`src/rtl/hdmi_vram_defs.sv`:
```
// Shared constants for the HDMI VRAM scheduler: register map,
// CTRL/STATUS bits, bus windows, fill FSM encoding.
package hdmi_vram_defs;

   localparam logic [31:0] WIN_MASK  = 32'h00F0_0000;
   localparam logic [31:0] VRAM_BASE = 32'h0020_0000;
   localparam logic [31:0] REG_BASE  = 32'h0030_0000;

   localparam logic [2:0] REG_X0    = 3'd0;
   localparam logic [2:0] REG_Y0    = 3'd1;
   localparam logic [2:0] REG_W     = 3'd2;
   localparam logic [2:0] REG_H     = 3'd3;
   localparam logic [2:0] REG_COLOR = 3'd4;
   localparam logic [2:0] REG_CTRL  = 3'd5;

   localparam int CTRL_START = 0;
   localparam int CTRL_CLEAR = 1;
   localparam int CTRL_ABORT = 2;

   localparam int STAT_BUSY = 0;
   localparam int STAT_DONE = 1;

   typedef enum logic [1:0] {
      FILL_IDLE = 2'd0,
      FILL_RUN  = 2'd1,
      FILL_DONE = 2'd2
   } fill_state_t;

   // y * stride as a shift-add chain; only used once per fill start
   function automatic logic [15:0] row_base(
      input logic [7:0]  y,
      input logic [15:0] stride
   );
      logic [15:0] acc;
      acc = '0;
      for (int i = 0; i < 8; i++) begin
         if (y[i]) acc = acc + (stride << i);
      end
      return acc;
   endfunction

endpackage

```
`src/rtl/hdmi_fill_engine.sv`:
```
// Rectangle fill engine: FSM, clipped x/y counters and an
// incremental row-major address generator.
module hdmi_fill_engine
   import hdmi_vram_defs::*;
#(
   parameter int FB_W = 320,
   parameter int FB_H = 180
) (
   input  logic        clk,
   input  logic        rst_n,
   input  logic        start,
   input  logic        abort,
   input  logic        stall,
   input  logic [8:0]  x0,
   input  logic [7:0]  y0,
   input  logic [8:0]  w,
   input  logic [7:0]  h,
   input  logic [7:0]  color,
   output logic        busy,
   output logic        done,
   output logic        done_set,
   output logic        wr_en,
   output logic [15:0] wr_addr,
   output logic [7:0]  wr_data
);

   localparam logic [9:0]  FBW    = 10'(FB_W);
   localparam logic [8:0]  FBH    = 9'(FB_H);
   localparam logic [15:0] STRIDE = 16'(FB_W);

   fill_state_t state, nxt;

   logic [9:0]  x_cnt, ew;
   logic [8:0]  y_cnt, eh;
   logic [15:0] row_q, addr_q;
   logic [7:0]  color_q;

   logic [9:0]  room_x, eff_w;
   logic [8:0]  room_y, eff_h;
   logic        empty, last_x, last_y;
   logic [15:0] first_addr;

   // clip the requested rectangle against the framebuffer edges
   always_comb begin
      room_x = ({1'b0, x0} < FBW) ? FBW - {1'b0, x0} : '0;
      room_y = ({1'b0, y0} < FBH) ? FBH - {1'b0, y0} : '0;
      eff_w  = ({1'b0, w} < room_x) ? {1'b0, w} : room_x;
      eff_h  = ({1'b0, h} < room_y) ? {1'b0, h} : room_y;
      empty  = (eff_w == '0) || (eff_h == '0);
      first_addr = row_base(y0, STRIDE) + 16'(x0);
   end

   assign last_x = (x_cnt == ew - 10'd1);
   assign last_y = (y_cnt == eh - 9'd1);

   always_comb begin
      nxt   = state;
      busy  = 1'b0;
      done  = 1'b0;
      wr_en = 1'b0;
      unique case (state)
         FILL_IDLE: begin
            if (start) nxt = empty ? FILL_DONE : FILL_RUN;
         end
         FILL_RUN: begin
            busy  = 1'b1;
            wr_en = !stall && !abort;
            if (abort)
               nxt = FILL_DONE;
            else if (wr_en && last_x && last_y)
               nxt = FILL_DONE;
         end
         FILL_DONE: begin
            done = 1'b1;
            nxt  = FILL_IDLE;
         end
         default: nxt = FILL_IDLE;
      endcase
   end

   assign done_set = (nxt == FILL_DONE);
   assign wr_addr  = addr_q;
   assign wr_data  = color_q;

   always_ff @(posedge clk) begin
      if (!rst_n) begin
         state   <= FILL_IDLE;
         x_cnt   <= '0;
         y_cnt   <= '0;
         ew      <= '0;
         eh      <= '0;
         row_q   <= '0;
         addr_q  <= '0;
         color_q <= '0;
      end else begin
         state <= nxt;
         if (state == FILL_IDLE && start) begin
            ew      <= eff_w;
            eh      <= eff_h;
            x_cnt   <= '0;
            y_cnt   <= '0;
            row_q   <= first_addr;
            addr_q  <= first_addr;
            color_q <= color;
         end else if (wr_en) begin
            if (last_x) begin
               x_cnt  <= '0;
               y_cnt  <= y_cnt + 9'd1;
               row_q  <= row_q + STRIDE;
               addr_q <= row_q + STRIDE;
            end else begin
               x_cnt  <= x_cnt + 10'd1;
               addr_q <= addr_q + 16'd1;
            end
         end
      end
   end

endmodule

```
`src/rtl/hdmi_vram_scheduler.sv`:
```
// VRAM port-A scheduler: CPU accesses win, the fill engine
// uses idle cycles. Holds the fill register file.
module hdmi_vram_scheduler
   import hdmi_vram_defs::*;
#(
   parameter int XLEN = 32,
   parameter int FB_W = 320,
   parameter int FB_H = 180
) (
   input  logic            clk,
   input  logic            rst_n,
   input  logic            sel,
   input  logic [XLEN-1:0] addr,
   input  logic [2:0]      we,
   input  logic [XLEN-1:0] qin,
   output logic [XLEN-1:0] qout,
   output logic            vram_en,
   output logic            vram_we,
   output logic [15:0]     vram_addr,
   output logic [7:0]      vram_din,
   input  logic [7:0]      vram_dout,
   output logic            fill_busy,
   output logic            fill_done
);

   logic        vram_hit, reg_hit, reg_wr, reg_rd;
   logic [2:0]  off;
   logic [8:0]  x0_q, w_q;
   logic [7:0]  y0_q, h_q, color_q;
   logic        sticky;
   logic        start, clear, abort;
   logic        done_set, fill_wr;
   logic [15:0] fill_addr;
   logic [7:0]  fill_data;
   logic        rd_vram_q, rd_reg_q;
   logic [XLEN-1:0] rd_val, rd_val_q;

   assign vram_hit = sel && (addr[23:20] == VRAM_BASE[23:20]);
   assign reg_hit  = sel && (addr[23:20] == REG_BASE[23:20]);
   assign off      = addr[4:2];
   assign reg_wr   = reg_hit && (we != 3'b000);
   assign reg_rd   = reg_hit && (we == 3'b000);

   assign start = reg_wr && (off == REG_CTRL) && qin[CTRL_START];
   assign clear = reg_wr && (off == REG_CTRL) && qin[CTRL_CLEAR];
   assign abort = reg_wr && (off == REG_CTRL) && qin[CTRL_ABORT];

   hdmi_fill_engine #(
      .FB_W (FB_W),
      .FB_H (FB_H)
   ) u_fill (
      .clk      (clk),
      .rst_n    (rst_n),
      .start    (start),
      .abort    (abort),
      .stall    (vram_hit),
      .x0       (x0_q),
      .y0       (y0_q),
      .w        (w_q),
      .h        (h_q),
      .color    (color_q),
      .busy     (fill_busy),
      .done     (fill_done),
      .done_set (done_set),
      .wr_en    (fill_wr),
      .wr_addr  (fill_addr),
      .wr_data  (fill_data)
   );

   // CPU owns the port whenever it addresses VRAM
   always_comb begin
      vram_en   = vram_hit || fill_wr;
      vram_we   = vram_hit ? (we == 3'b100) : fill_wr;
      vram_addr = vram_hit ? addr[15:0] : fill_addr;
      vram_din  = vram_hit ? qin[7:0] : fill_data;
   end

   always_ff @(posedge clk) begin
      if (!rst_n) begin
         x0_q    <= '0;
         y0_q    <= '0;
         w_q     <= '0;
         h_q     <= '0;
         color_q <= '0;
      end else if (reg_wr) begin
         case (off)
            REG_X0:    x0_q    <= qin[8:0];
            REG_Y0:    y0_q    <= qin[7:0];
            REG_W:     w_q     <= qin[8:0];
            REG_H:     h_q     <= qin[7:0];
            REG_COLOR: color_q <= qin[7:0];
            default:   ;
         endcase
      end
   end

   // a DONE entry in the same cycle as a clear keeps the flag set
   always_ff @(posedge clk) begin
      if (!rst_n)
         sticky <= 1'b0;
      else if (done_set)
         sticky <= 1'b1;
      else if (clear)
         sticky <= 1'b0;
   end

   always_comb begin
      rd_val = '0;
      case (off)
         REG_X0:    rd_val = XLEN'(x0_q);
         REG_Y0:    rd_val = XLEN'(y0_q);
         REG_W:     rd_val = XLEN'(w_q);
         REG_H:     rd_val = XLEN'(h_q);
         REG_COLOR: rd_val = XLEN'(color_q);
         REG_CTRL:  rd_val = XLEN'({sticky, fill_busy});
         default:   rd_val = '0;
      endcase
   end

   always_ff @(posedge clk) begin
      if (!rst_n) begin
         rd_vram_q <= 1'b0;
         rd_reg_q  <= 1'b0;
         rd_val_q  <= '0;
      end else begin
         rd_vram_q <= vram_hit && (we == 3'b000);
         rd_reg_q  <= reg_rd;
         rd_val_q  <= rd_val;
      end
   end

   assign qout = rd_vram_q ? XLEN'(vram_dout) :
                 rd_reg_q  ? rd_val_q : '0;

endmodule

```
`config.mk`:
```
export PLATFORM = ihp-sg13g2
export DESIGN_NAME = hdmi_vram_scheduler
export DESIGN_NICKNAME = d
export VERILOG_FILES = /design/src/rtl/hdmi_vram_defs.sv /design/src/rtl/hdmi_fill_engine.sv /design/src/rtl/hdmi_vram_scheduler.sv
export SDC_FILE = /design/constraint.sdc
export NUM_CORES = 1
export LEC_CHECK = 0
export BUFFER_PORTS_ARGS = -buffer_cell sg13g2_buf_2
export CORE_ASPECT_RATIO = 0.75
export CORE_MARGIN = 20
export CORE_UTILIZATION = 59
export DETAILED_ROUTE_END_ITERATION = 16
export PLACE_DENSITY = 0.93
export SLEW_MARGIN = 20
export SYNTH_ARGS = -nofsm -noshare
export SYNTH_HDL_FRONTEND = slang
export SYNTH_SLANG_ARGS = --single-unit
export TNS_END_PERCENT = 1
```
`constraint.sdc`:
```
create_clock -name clk -period 2.3 [get_ports clk]
set_input_delay 0 -clock clk [delete_from_list [all_inputs] [get_ports clk]]
set_output_delay 0 -clock clk [all_outputs]
set_load 0.1 [all_outputs]
```
; ---- Yosys cells after proc, flatten, opt, wreduce, memory -nomap -nowiden
; Cells that the tools add are included.
[totals]
reg_bits = 157
in_bits = 78
out_inout_bits = 60
wordCells = 120
[op_classes]
addsub = 16
n_lt_le_gt_ge = 4
eq_ne = 13
mux = 35
bitwise_logic = 1
n_reduce_logical = 34
[op_table]
columns = operator, n
row1 = $mux W16, 14
row2 = $mux W32, 2
row3 = $pmux W9 S6, 1
row4 = $mux W10, 3
row5 = $mux W9, 3
row6 = $add A16 B1 Y16 const B, 1
row7 = $add A16 B11 Y16 const B, 1
row8 = $add A16 B12 Y16 const B, 1
row9 = $add A16 B13 Y16 const B, 1
row10 = $add A16 B14 Y16 const B, 1
row11 = $add A16 B15 Y16 const B, 1
row12 = $add A16 B16 Y16 const B, 1
row13 = $add A16 B9 Y16, 1
row14 = $add A16 B9 Y16 const B, 1
row15 = $reduce_and A2 Y1, 7
row16 = $logic_and A1 B1 Y1, 13
row17 = $add A9 B10 Y11 const B, 1
row18 = $add A10 B1 Y10 const B, 1
row19 = $eq A10 B10 Y1, 1
row20 = $logic_not A10 Y1, 1
row21 = $lt A9 B10 Y1, 1
row22 = $sub A10 B1 Y10 const B, 1
row23 = $sub A9 B9 Y10 const A, 1
row24 = $add A9 B1 Y9 const B, 1
row25 = 25 further kinds, 43

; ---- Logic depth before layout (Yosys ltp)
; Gate-level depths: netlist (run 1).
[logic_depth]
ltp_word = 17
mapped_depth = 13
ltp_nobuf = 10

; ---- Modules after synthesis
; A second synthesis (run 1) with hierarchy kept.
[hier_totals]
hier_cells = 1157
area_unflattened_um2 = 16989.2
[modules_own_cells]
columns = module, n_inst, cells_each, area_per_inst_um2, seq_area_each_um2
row1 = hdmi_fill_engine, 1, 851, 11243.4, 3821.1
row2 = hdmi_vram_scheduler, 1, 306, 5745.8, 2645.4

; ---- Worst setup path before layout (run 1)
; Ideal clock, no wire load.
[synth_path]
path_kind = flip-flop to flip-flop
startpoint = register u_fill.ew[0]
endpoint = register u_fill.y_cnt[5]
arrival_time_ps = 1723
setup_slack_ps = 454
path_stages_with_launch = 14
path_buffers = 3
cell_sequence = dfrbpq_1 -> buf_8 -> or4_1 -> nor3_2 -> xnor2_1 -> a221oi_1 -> or4_1 -> buf_4 -> nor2_2 -> buf_8 -> and4_1 -> nand3_1 -> xor2_1 -> nor2_1
[synth_via]
elab_chain_len = 3
[synth_lines]
columns = item, line_no
row1 = "start, declared", hdmi_fill_engine.sv:33  ; logic [9:0] x_cnt, ew;
row2 = "start signal, assigned", hdmi_fill_engine.sv:98  ; ew <= eff_w;
row3 = $sub A10 B1 Y10, hdmi_fill_engine.sv:53  ; assign last_x = (x_cnt == ew - 10'd1);
row4 = $eq A10 B10 Y1, hdmi_fill_engine.sv:53
row5 = $reduce_and A2 Y1 (no source line), --
row6 = "end signal, assigned", hdmi_fill_engine.sv:108  ; y_cnt <= y_cnt + 9'd1;
row7 = "end, declared", hdmi_fill_engine.sv:34  ; logic [8:0] y_cnt, eh;
; Every way passes these cells.
; A chain may end at the register's enable or synchronous reset.

; ---- Worst setup path after layout (run 1)
[layout_path]
startpoint = register y0_q[1]
endpoint = register u_fill.state[0]
[layout_via]
elab_chain_len = 9
word_cells_on_any_way = 10
classes_between = add/sub: 1 / order compare: 2 / mux: 5 / reduce/logical: 2
[layout_lines]
columns = item, line_no
row1 = "start, declared", hdmi_vram_scheduler.sv:29  ; logic [7:0] y0_q, h_q, color_q;
row2 = "start signal, assigned", hdmi_vram_scheduler.sv:88  ; REG_Y0: y0_q <= qin[7:0];
row3 = $sub A8 B8 Y9 or $lt A8 B8 Y1 (tied branches), hdmi_fill_engine.sv:46  ; room_y = ({1'b0, y0} < FBH) ? FBH - {1'b0, y0} : '0;
row4 = $mux W9 (*), hdmi_fill_engine.sv:46
row5 = $lt A8 B9 Y1, hdmi_fill_engine.sv:48  ; eff_h = ({1'b0, h} < room_y) ? {1'b0, h} : room_y;
row6 = $mux W9 (*), hdmi_fill_engine.sv:48
row7 = $logic_not A9 Y1 (*), hdmi_fill_engine.sv:49  ; empty = (eff_w == '0) || (eff_h == '0);
row8 = $logic_or A1 B1 Y1 (*), hdmi_fill_engine.sv:49
row9 = $mux W2 (*) (2 in series), hdmi_fill_engine.sv:63  ; if (start) nxt = empty ? FILL_DONE : FILL_RUN;
row10 = $pmux W2 S2 (*), hdmi_fill_engine.sv:61  ; unique case (state)
row11 = "end signal, assigned", hdmi_fill_engine.sv:96  ; state <= nxt;
row12 = "end, declared", hdmi_fill_engine.sv:31  ; fill_state_t state, nxt;
; Every way passes the cells marked *; elsewhere a longest branch is shown, timed or not.

==> results.txt, run 1 <==
Critical Path Source Type: flip-flop
GRT Total Usage: 11.6%
post-synthesis sequential area ratio: 37.6%
DRC: 0
tap cells: 0
Worst R2R Setup Slack: 0.14 ns
Ports: 138
DRT Pass-1 Iters: 5
Nets: 1589
Synth Flop Type: dfrbpq_1
Reg2Reg Depth: 11
synth unique cells: 36
gpl congestion: 0.548
first-pass GRT wire length: 61.5 mm
synthesized instance count: 1256
ANT nets after route: 0
diodes inserted: 0
TNS Setup: 0 ns
Core Util, Final: 72.1%
Post-Route Skew: 0.00641 ns
root buffer selected by CTS: buf_8
Area Growth Syn to Fin: 18.5%
Leak: 618 nW
Netlist Area Pre-Place: 0.0172 mm²
RR Endpoint: u_fill.state[0]
Vias/cell: 6.25
# rows: 38
hpwl dp: 29.3 mm
Core Box Area: 0.0283 mm²
TritonCTS Sinks: 132
max cap viols: 0
number of global-route vias before repair: 9068
final hold violations: 0
measured slew at the worst slew-check pin: 0.401 ns
final worst-path setup slack: 0.138 ns
Buffers on Ports: 79
Fmax: 463 MHz
Slew Viols, Final: 0
Worst setup endpoint: u_fill.state[0]
failing checks: fanout limit
final setup vio count: 0
hold_ws: 0.0518 ns
fin cells: 1513
Die ar.: 0.0446 mm²
TritonCTS Buffers: 49
H-tree levels: 5
Total Power: 6.31 mW
CTS tree: done
Pwr Density: 310 mW/mm²
Avg WL per Cell: 26.0 µm
CP Launch Point: y0_q[1]
largest net degree at the start of global routing: 17
initial antenna violation count: 0
share of layout cells above drive strength 1: 9.32%
Via Count: 9457
peak supply drop: 8.33 mV
CP Max Fanout: 7
status: complete, but fails checks
fin area: 0.0204 mm²
initial core utilization: 60.9%
worst r2r src: y0_q[1]
crit path capture type: flip-flop
WP data arrival: 2.40 ns
YS warnings: 1
Die W: 237 µm
clock tree buffer depth: 3
final period utilization: 94.0%
Metal4 routed WL: 2.90 mm
worst slack, placed: 0.191 ns
Setup Crit Path Kind: reg -> reg
Worst-path clk slew: 0.02 ns
max-fanout violation count: 1
initial DRC count: 833
die extent in y: 188 µm
RSZ-0062 raised after global routing: false
worst skew pair latency: 0.37 ns
final wirelength: 39.3 mm
global route overflow: 0
DRT Metal2 WL: 19.7 mm
Post-Place Cells: 1441
wire length on Metal3: 16.5 mm
minimum clock period: 2.16 ns
placed instance area: 0.0186 mm²
HP Class: in -> reg
Syn Area/Cell: 13.7 µm²
Synth Register Bits: 132
Max-slew headroom: 84.0%
Req. time, crit path: 2.54 ns
## worst min-delay path by stage
stage	start	endpoint	slack [ns]	cells past startpoint
2_1_floorplan	addr[20]	rd_vram_q	0.06	1
3_3_place_gp	addr[20]	rd_vram_q	0.14	2
3_5_place_dp	addr[20]	rd_vram_q	0.15	2
4_1_cts	addr[4]	rd_val_q[0]	0.02	4
5_1_grt	addr[2]	rd_val_q[8]	0.04	3
6_report	addr[2]	rd_val_q[8]	0.05	3
## kinds of logic (layout without fill, tap and decap cells)
kind of cell	after synthesis	after routing	synth area share [%]
simple gates	502	502	25.2
compound gates	290	290	16.5
buf+inv	202	306	8.77
flops	132	132	37.6
xor+xnor	76	76	6.41
mux	52	52	5.49
other cells	2	155	0.0844
## layout by cell type (no fill, tap or decap), types with 8 or more instances in the layout
cell type,netlist,layout
o21ai_1,102,102
and3_1,8,8
nand2b_1,42,42
inv_1,49,53
nor2_1,120,120
a221oi_1,17,17
dlygate4sd3_1,0,17
nor4_1,15,15
xor2_1,30,30
buf_8,4,33
buf_2,16,82
nor2b_1,20,20
buf_16,0,16
nor3_1,47,47
a21o_1,10,10
a21oi_1,125,125
mux2_1,52,52
xnor2_1,46,46
tielo,1,23
a22oi_1,34,34
tiehi,1,132
nand2_1,140,140
dfrbpq_1,132,132
buf_1,128,105
nand3b_1,10,10
or2_1,10,10
and2_1,37,37
nand3_1,23,23
## synth_stat cells, drive strengths merged (23+ instances only)
| library cell | instances | area share (%) |
|---|---|---|
| and2 | 37 | 2.0 |
| nand2b | 42 | 2.2 |
| nor3 | 49 | 2.7 |
| nand2 | 140 | 5.9 |
| inv | 49 | 1.6 |
| xor2 | 30 | 2.5 |
| dfrbpq | 132 | 38 |
| nor2 | 121 | 5.1 |
| mux2 | 52 | 5.5 |
| nand3 | 23 | 1.2 |
| a21oi | 127 | 6.8 |
| xnor2 | 46 | 3.9 |
| buf | 153 | 7.2 |
| o21ai | 102 | 5.4 |
| a22oi | 34 | 2.1 |
## state kept, by name, indices dropped and copies added (netlist names)
name	flops
u_fill.wr_data	8
u_fill.eh	8
u_fill.wr_addr	16
u_fill.y_cnt	9
h_q	8
rd_val_q	9
u_fill.state	2
x0_q	9
rd_reg_q	1
color_q	8
rd_vram_q	1
u_fill.x_cnt	10
u_fill.row_q	16
y0_q	8
sticky	1
w_q	9
u_fill.ew	9
## routing by layer
metal | global-route usage, % | vias to the layer above | share of wire [%]
Metal1 | - | 4662 | -
Metal2 | 29.2 | 4254 | 50
Metal5 | 0 | - | 0.35
Metal4 | 0.635 | 22 | 7.4
Metal3 | 17.8 | 519 | 42
## worst max-delay path, stage by stage (launching register included)
cell	delay [ns]
dfrbpq_1	0.26
buf_1	0.19
inv_1	0.15
nor3_1	0.18
nor3_1	0.09
o21ai_1	0.19
nor4_1	0.13
nor4_2	0.25
mux2_1	0.21
and3_1	0.13
or3_1	0.16
a21oi_1	0.08
## power by group
part | total [mW] | internal, mW | switching (mW)
combinational | 0.261 | 0.0587 | 0.202
clock | 2.93 | 2.06 | 0.870
sequential | 3.12 | 3.12 | 0.00244
total | 6.31 | 5.24 | 1.07
## cell type report
class	count	area (µm²)
multi-input combinational	920	9210
clock buffer	49	1500
sequential	132	6470
fill	1297	7890
clock inverter	4	21.8
inverter	49	267
tie	155	1120
timing repair buffer	204	1780
## repair_timing
item	4_1_cts	5_1_grt
gates resized for setup	0	1
endpoints found under the setup margin	0	4
setup buffers	0	2
endpoints found under the hold margin	46	0
hold buffers	17	0
Power figures use the tool's default switching activity.
==> inputs of run 2 (changes only) <==
SYNTH_HIERARCHICAL = 1   (was default)
==> run 2 against run 1 <==
Effect of this change:
- the run still ends with fanout limit unresolved
- global-route usage rose by 1.2 points
- fmax fell by 1.3%
- routed wire length rose by 9.8%
- via count rose by 2.2%
- sequential cell count did not move
- critical path type unchanged
- largest cell class unchanged
- largest power group unchanged
- highest routed layer unchanged
==> results.txt, run 2 <==
Synth Register Bits: 132 (unchanged)
Nets: 1513 (-4.8%)
Sw Pwr: 1.13 mW (+4.9%)
Fmax: 457 MHz (-1.3%)
Slowest-stage cell, CP: dfrbpq_1
DRC: 0 (unchanged)
status: complete, but fails checks
tap cells: 0 (unchanged)
sw frac: 17.7% (+0.66 points)
most used cell, CP: o21ai_1
YS warnings: 4 (+3)
Leak: 636 nW (+2.9%)
ANT nets after route: 0 (unchanged)
synthesized instance count: 1157 (-7.9%)
initial core utilization: 60.5% (-0.31 points)
TritonCTS Buffers: 49 (unchanged)
cell internal pwr: 5.25 mW (+0.20%)
Avg WL per Cell: 30.0 µm (+16%)
Via Count: 9664 (+2.2%)
clock share of power: 46.7% (+0.2 points)
diodes inserted: 0 (unchanged)
Req. time, crit path: 2.54 ns (about the same)
Post-Route Skew: 0.00779 ns (+0.00138 ns)
synth unique cells: 35 (-2.8%)
root buffer selected by CTS: buf_8
worst skew pair latency: 0.38 ns (about the same)
H-tree levels: 5 (unchanged)
Synth Flop Type: dfrbpq_1
peak supply drop: 9.75 mV (+17%)
initial antenna violation count: 0 (unchanged)
RSZ-0062 raised after global routing: true
DRT Pass-1 Iters: 5 (unchanged)
clock tree buffer depth: 3 (unchanged)
crit path capture type: flip-flop
Die ar.: 0.0441 mm² (-1.0%)
Worst-path clk slew: 0.03 ns (about the same)
CTS tree: done
final setup vio count: 0 (unchanged)
CP peak stage delay: 0.24 ns (-0.02 ns)
synthesized-area fraction occupied by and/or/nand/nor cells: 23.6% (-1.6 points)
Compound-Gate Fraction of Synth Area: 14.3% (-2.2 points)
max-fanout violation count: 1 (unchanged)
Slew Viols, Final: 0 (unchanged)
final period utilization: 95.2% (+1.2 points)
number of global-route vias before repair: 9045 (-0.25%)
final worst-path setup slack: 0.110 ns (-0.0280 ns)
WP data arrival: 2.43 ns (+0.03 ns)
most common cell in the netlist: dfrbpq_1
HP Class: in -> reg
final hold violations: 0 (unchanged)
crit-path cells: o21ai_1 > buf_2 > buf_1 > o21ai_1 > a22oi_1 > o21ai_1 > or3_1 > a221oi_1 > mux2_1 > o21ai_1 > a21oi_1 > nor2b_1 > a21oi_1
main combinational cell family by area after synthesis: simple AND/OR/NAND/NOR gates
Buffers on Ports: 79 (unchanged)
largest cells by area after synthesis: dfrbpq_1, mux2_1, a21oi_1
biggest area consumer among synthesized cells: dfrbpq_1
leading cell types in the layout, fill and taps excluded: dfrbpq_1, tiehi, buf_1
Critical Path Source Type: flip-flop
Seq pwr share: 48.9% (-0.5 points)
max cap viols: 0 (unchanged)
initial DRC count: 876 (+5.2%)
Core Util, Final: 72.6% (+0.45 points)
measured slew at the worst slew-check pin: 0.775 ns (+0.375 ns)
Syn Area/Cell: 14.7 µm² (+7.2%)
global route overflow: 0 (unchanged)
Core Box Area: 0.0281 mm² (-0.73%)
# rows: 38 (unchanged)
synth cell count leaders: dfrbpq_1, mux2_1, buf_1
GRT Total Usage: 12.8% (+1.2 points)
Comb pwr share: 4.3% (+0.2 points)
final wirelength: 43.1 mm (+9.8%)
Area Growth Syn to Fin: 19.8%
Synth top area share: 38.1% (+0.47 points)
xor-xnor portion of the synthesized cell area: 5.64% (-0.77 points)
post-synthesis mux area share: 11.2% (+5.8 points)
CP Max Fanout: 7 (unchanged)
Pwr Density: 313 mW/mm² (+1.1%)
TritonCTS Sinks: 132 (unchanged)
first-pass GRT wire length: 64.8 mm (+5.4%)
gpl congestion: 0.516 (-5.8%)
Max-slew headroom: 69.1% (-15 points)
minimum clock period: 2.19 ns (+0.0280 ns)
largest net degree at the start of global routing: 17 (unchanged)
Die W: 236 µm (-0.52%)
Setup Crit Path Kind: reg -> reg
worst slack, placed: 0.191 ns (+0.000206 ns)
hpwl dp: 29.7 mm (+1.2%)
Vias/cell: 6.73 (+7.6%)
failing checks: fanout limit
die extent in y: 187 µm (-0.49%)
Ports: 138 (unchanged)
Netlist Area Pre-Place: 0.0170 mm² (-1.2%)
share of layout cells above drive strength 1: 10.3% (+0.98 points)
post-synthesis sequential area ratio: 38.1% (+0.47 points)
[run 2: cell types whose count changed in the layout (fill, tap and decap cells not counted), sizes merged, moves of 20 or more]
| cell | previous run | this run |
|---|---|---|
| nand2 | 140 | 85 |
| mux2 | 52 | 101 |
| nand2b | 42 | 13 |
| and2 | 37 | 79 |
| o21ai | 102 | 82 |
| a21oi | 127 | 97 |
| nor2 | 121 | 97 |
[run 2: final timing paths]
path	start	endpoint	slack, ns	depth (start not counted)
max reg2reg	y0_q[0]	sticky	0.11	13
min reg2reg	u_fill/wr_data[3]	u_fill/wr_data[3]	0.31	2
min	qin[0]	h_q[0]	0.04	3
max	y0_q[0]	sticky	0.11	13
[run 2: per-layer routing]
| layer | global-route usage (%) | wire (µm) | up-vias |
|---|---|---|---|
| Metal4 | 0.722 | 4130 | 17 |
| Metal5 | 0 | 98 | - |
| Metal1 | - | - | 4490 |
| Metal3 | 19.2 | 17900 | 705 |
| Metal2 | 33.1 | 21000 | 4452 |
[run 2: kinds of logic after synthesis]
group,count (synthesis)
simple gates,449
compound gates,242
buf+inv,162
flops,132
mux,103
xor+xnor,66
other cells,3
[run 2: timing repair]
item                                    CTS  global route
hold buffers                             11             0
hold endpoints to repair                 16             0
endpoints found under the setup margin    0            20
resized for setup                         0             7
setup buffers                             0             3
[run 2: layout make-up]
cell class / count / area (µm²)
clock buffers: 49 / 1500
clock inverters: 4 / 21.8
fillers: 1144 / 7700
inverters: 39 / 218
multi-input cells: 860 / 9330
flip-flops and latches: 132 / 6470
tie cells: 155 / 1120
repair buffers: 198 / 1690
[run 2: power groups by stage]
stage	Combinational (mW)	Sequential (mW)	Clock, mW
5_1_grt	0.290	3.12	3.09
4_1_cts	0.258	3.12	2.96
3_3_place_gp	0.240	3.15	0
6_report	0.275	3.12	2.98
3_5_place_dp	0.245	3.15	0
2_1_floorplan	0.191	3.14	0
[run 2: per-stage QoR]
stage | power, mW | instances | hold slack [ns] | TNS [ns] | area (µm²)
floorplan | 3.34 | 1309 | 0.153 | 0 | 18100
global placement | 3.39 | 1370 | 0.195 | 0 | 18600
detailed placement | 3.39 | 1370 | 0.195 | 0 | 18600
CTS | 6.34 | 1434 | 0.00618 | 0 | 20300
global route | 6.50 | 1437 | 0.0244 | -0.0414 | 20400
finish | 6.38 | 1437 | 0.0369 | 0 | 20400
[run 2: critical path, delay by kind of cell (launching register included)]
family	cells	cell delay [ns]
buf+inv	2	0.29
flops	1	0.24
compound gates	8	1.06
mux	1	0.20
simple gates	2	0.28
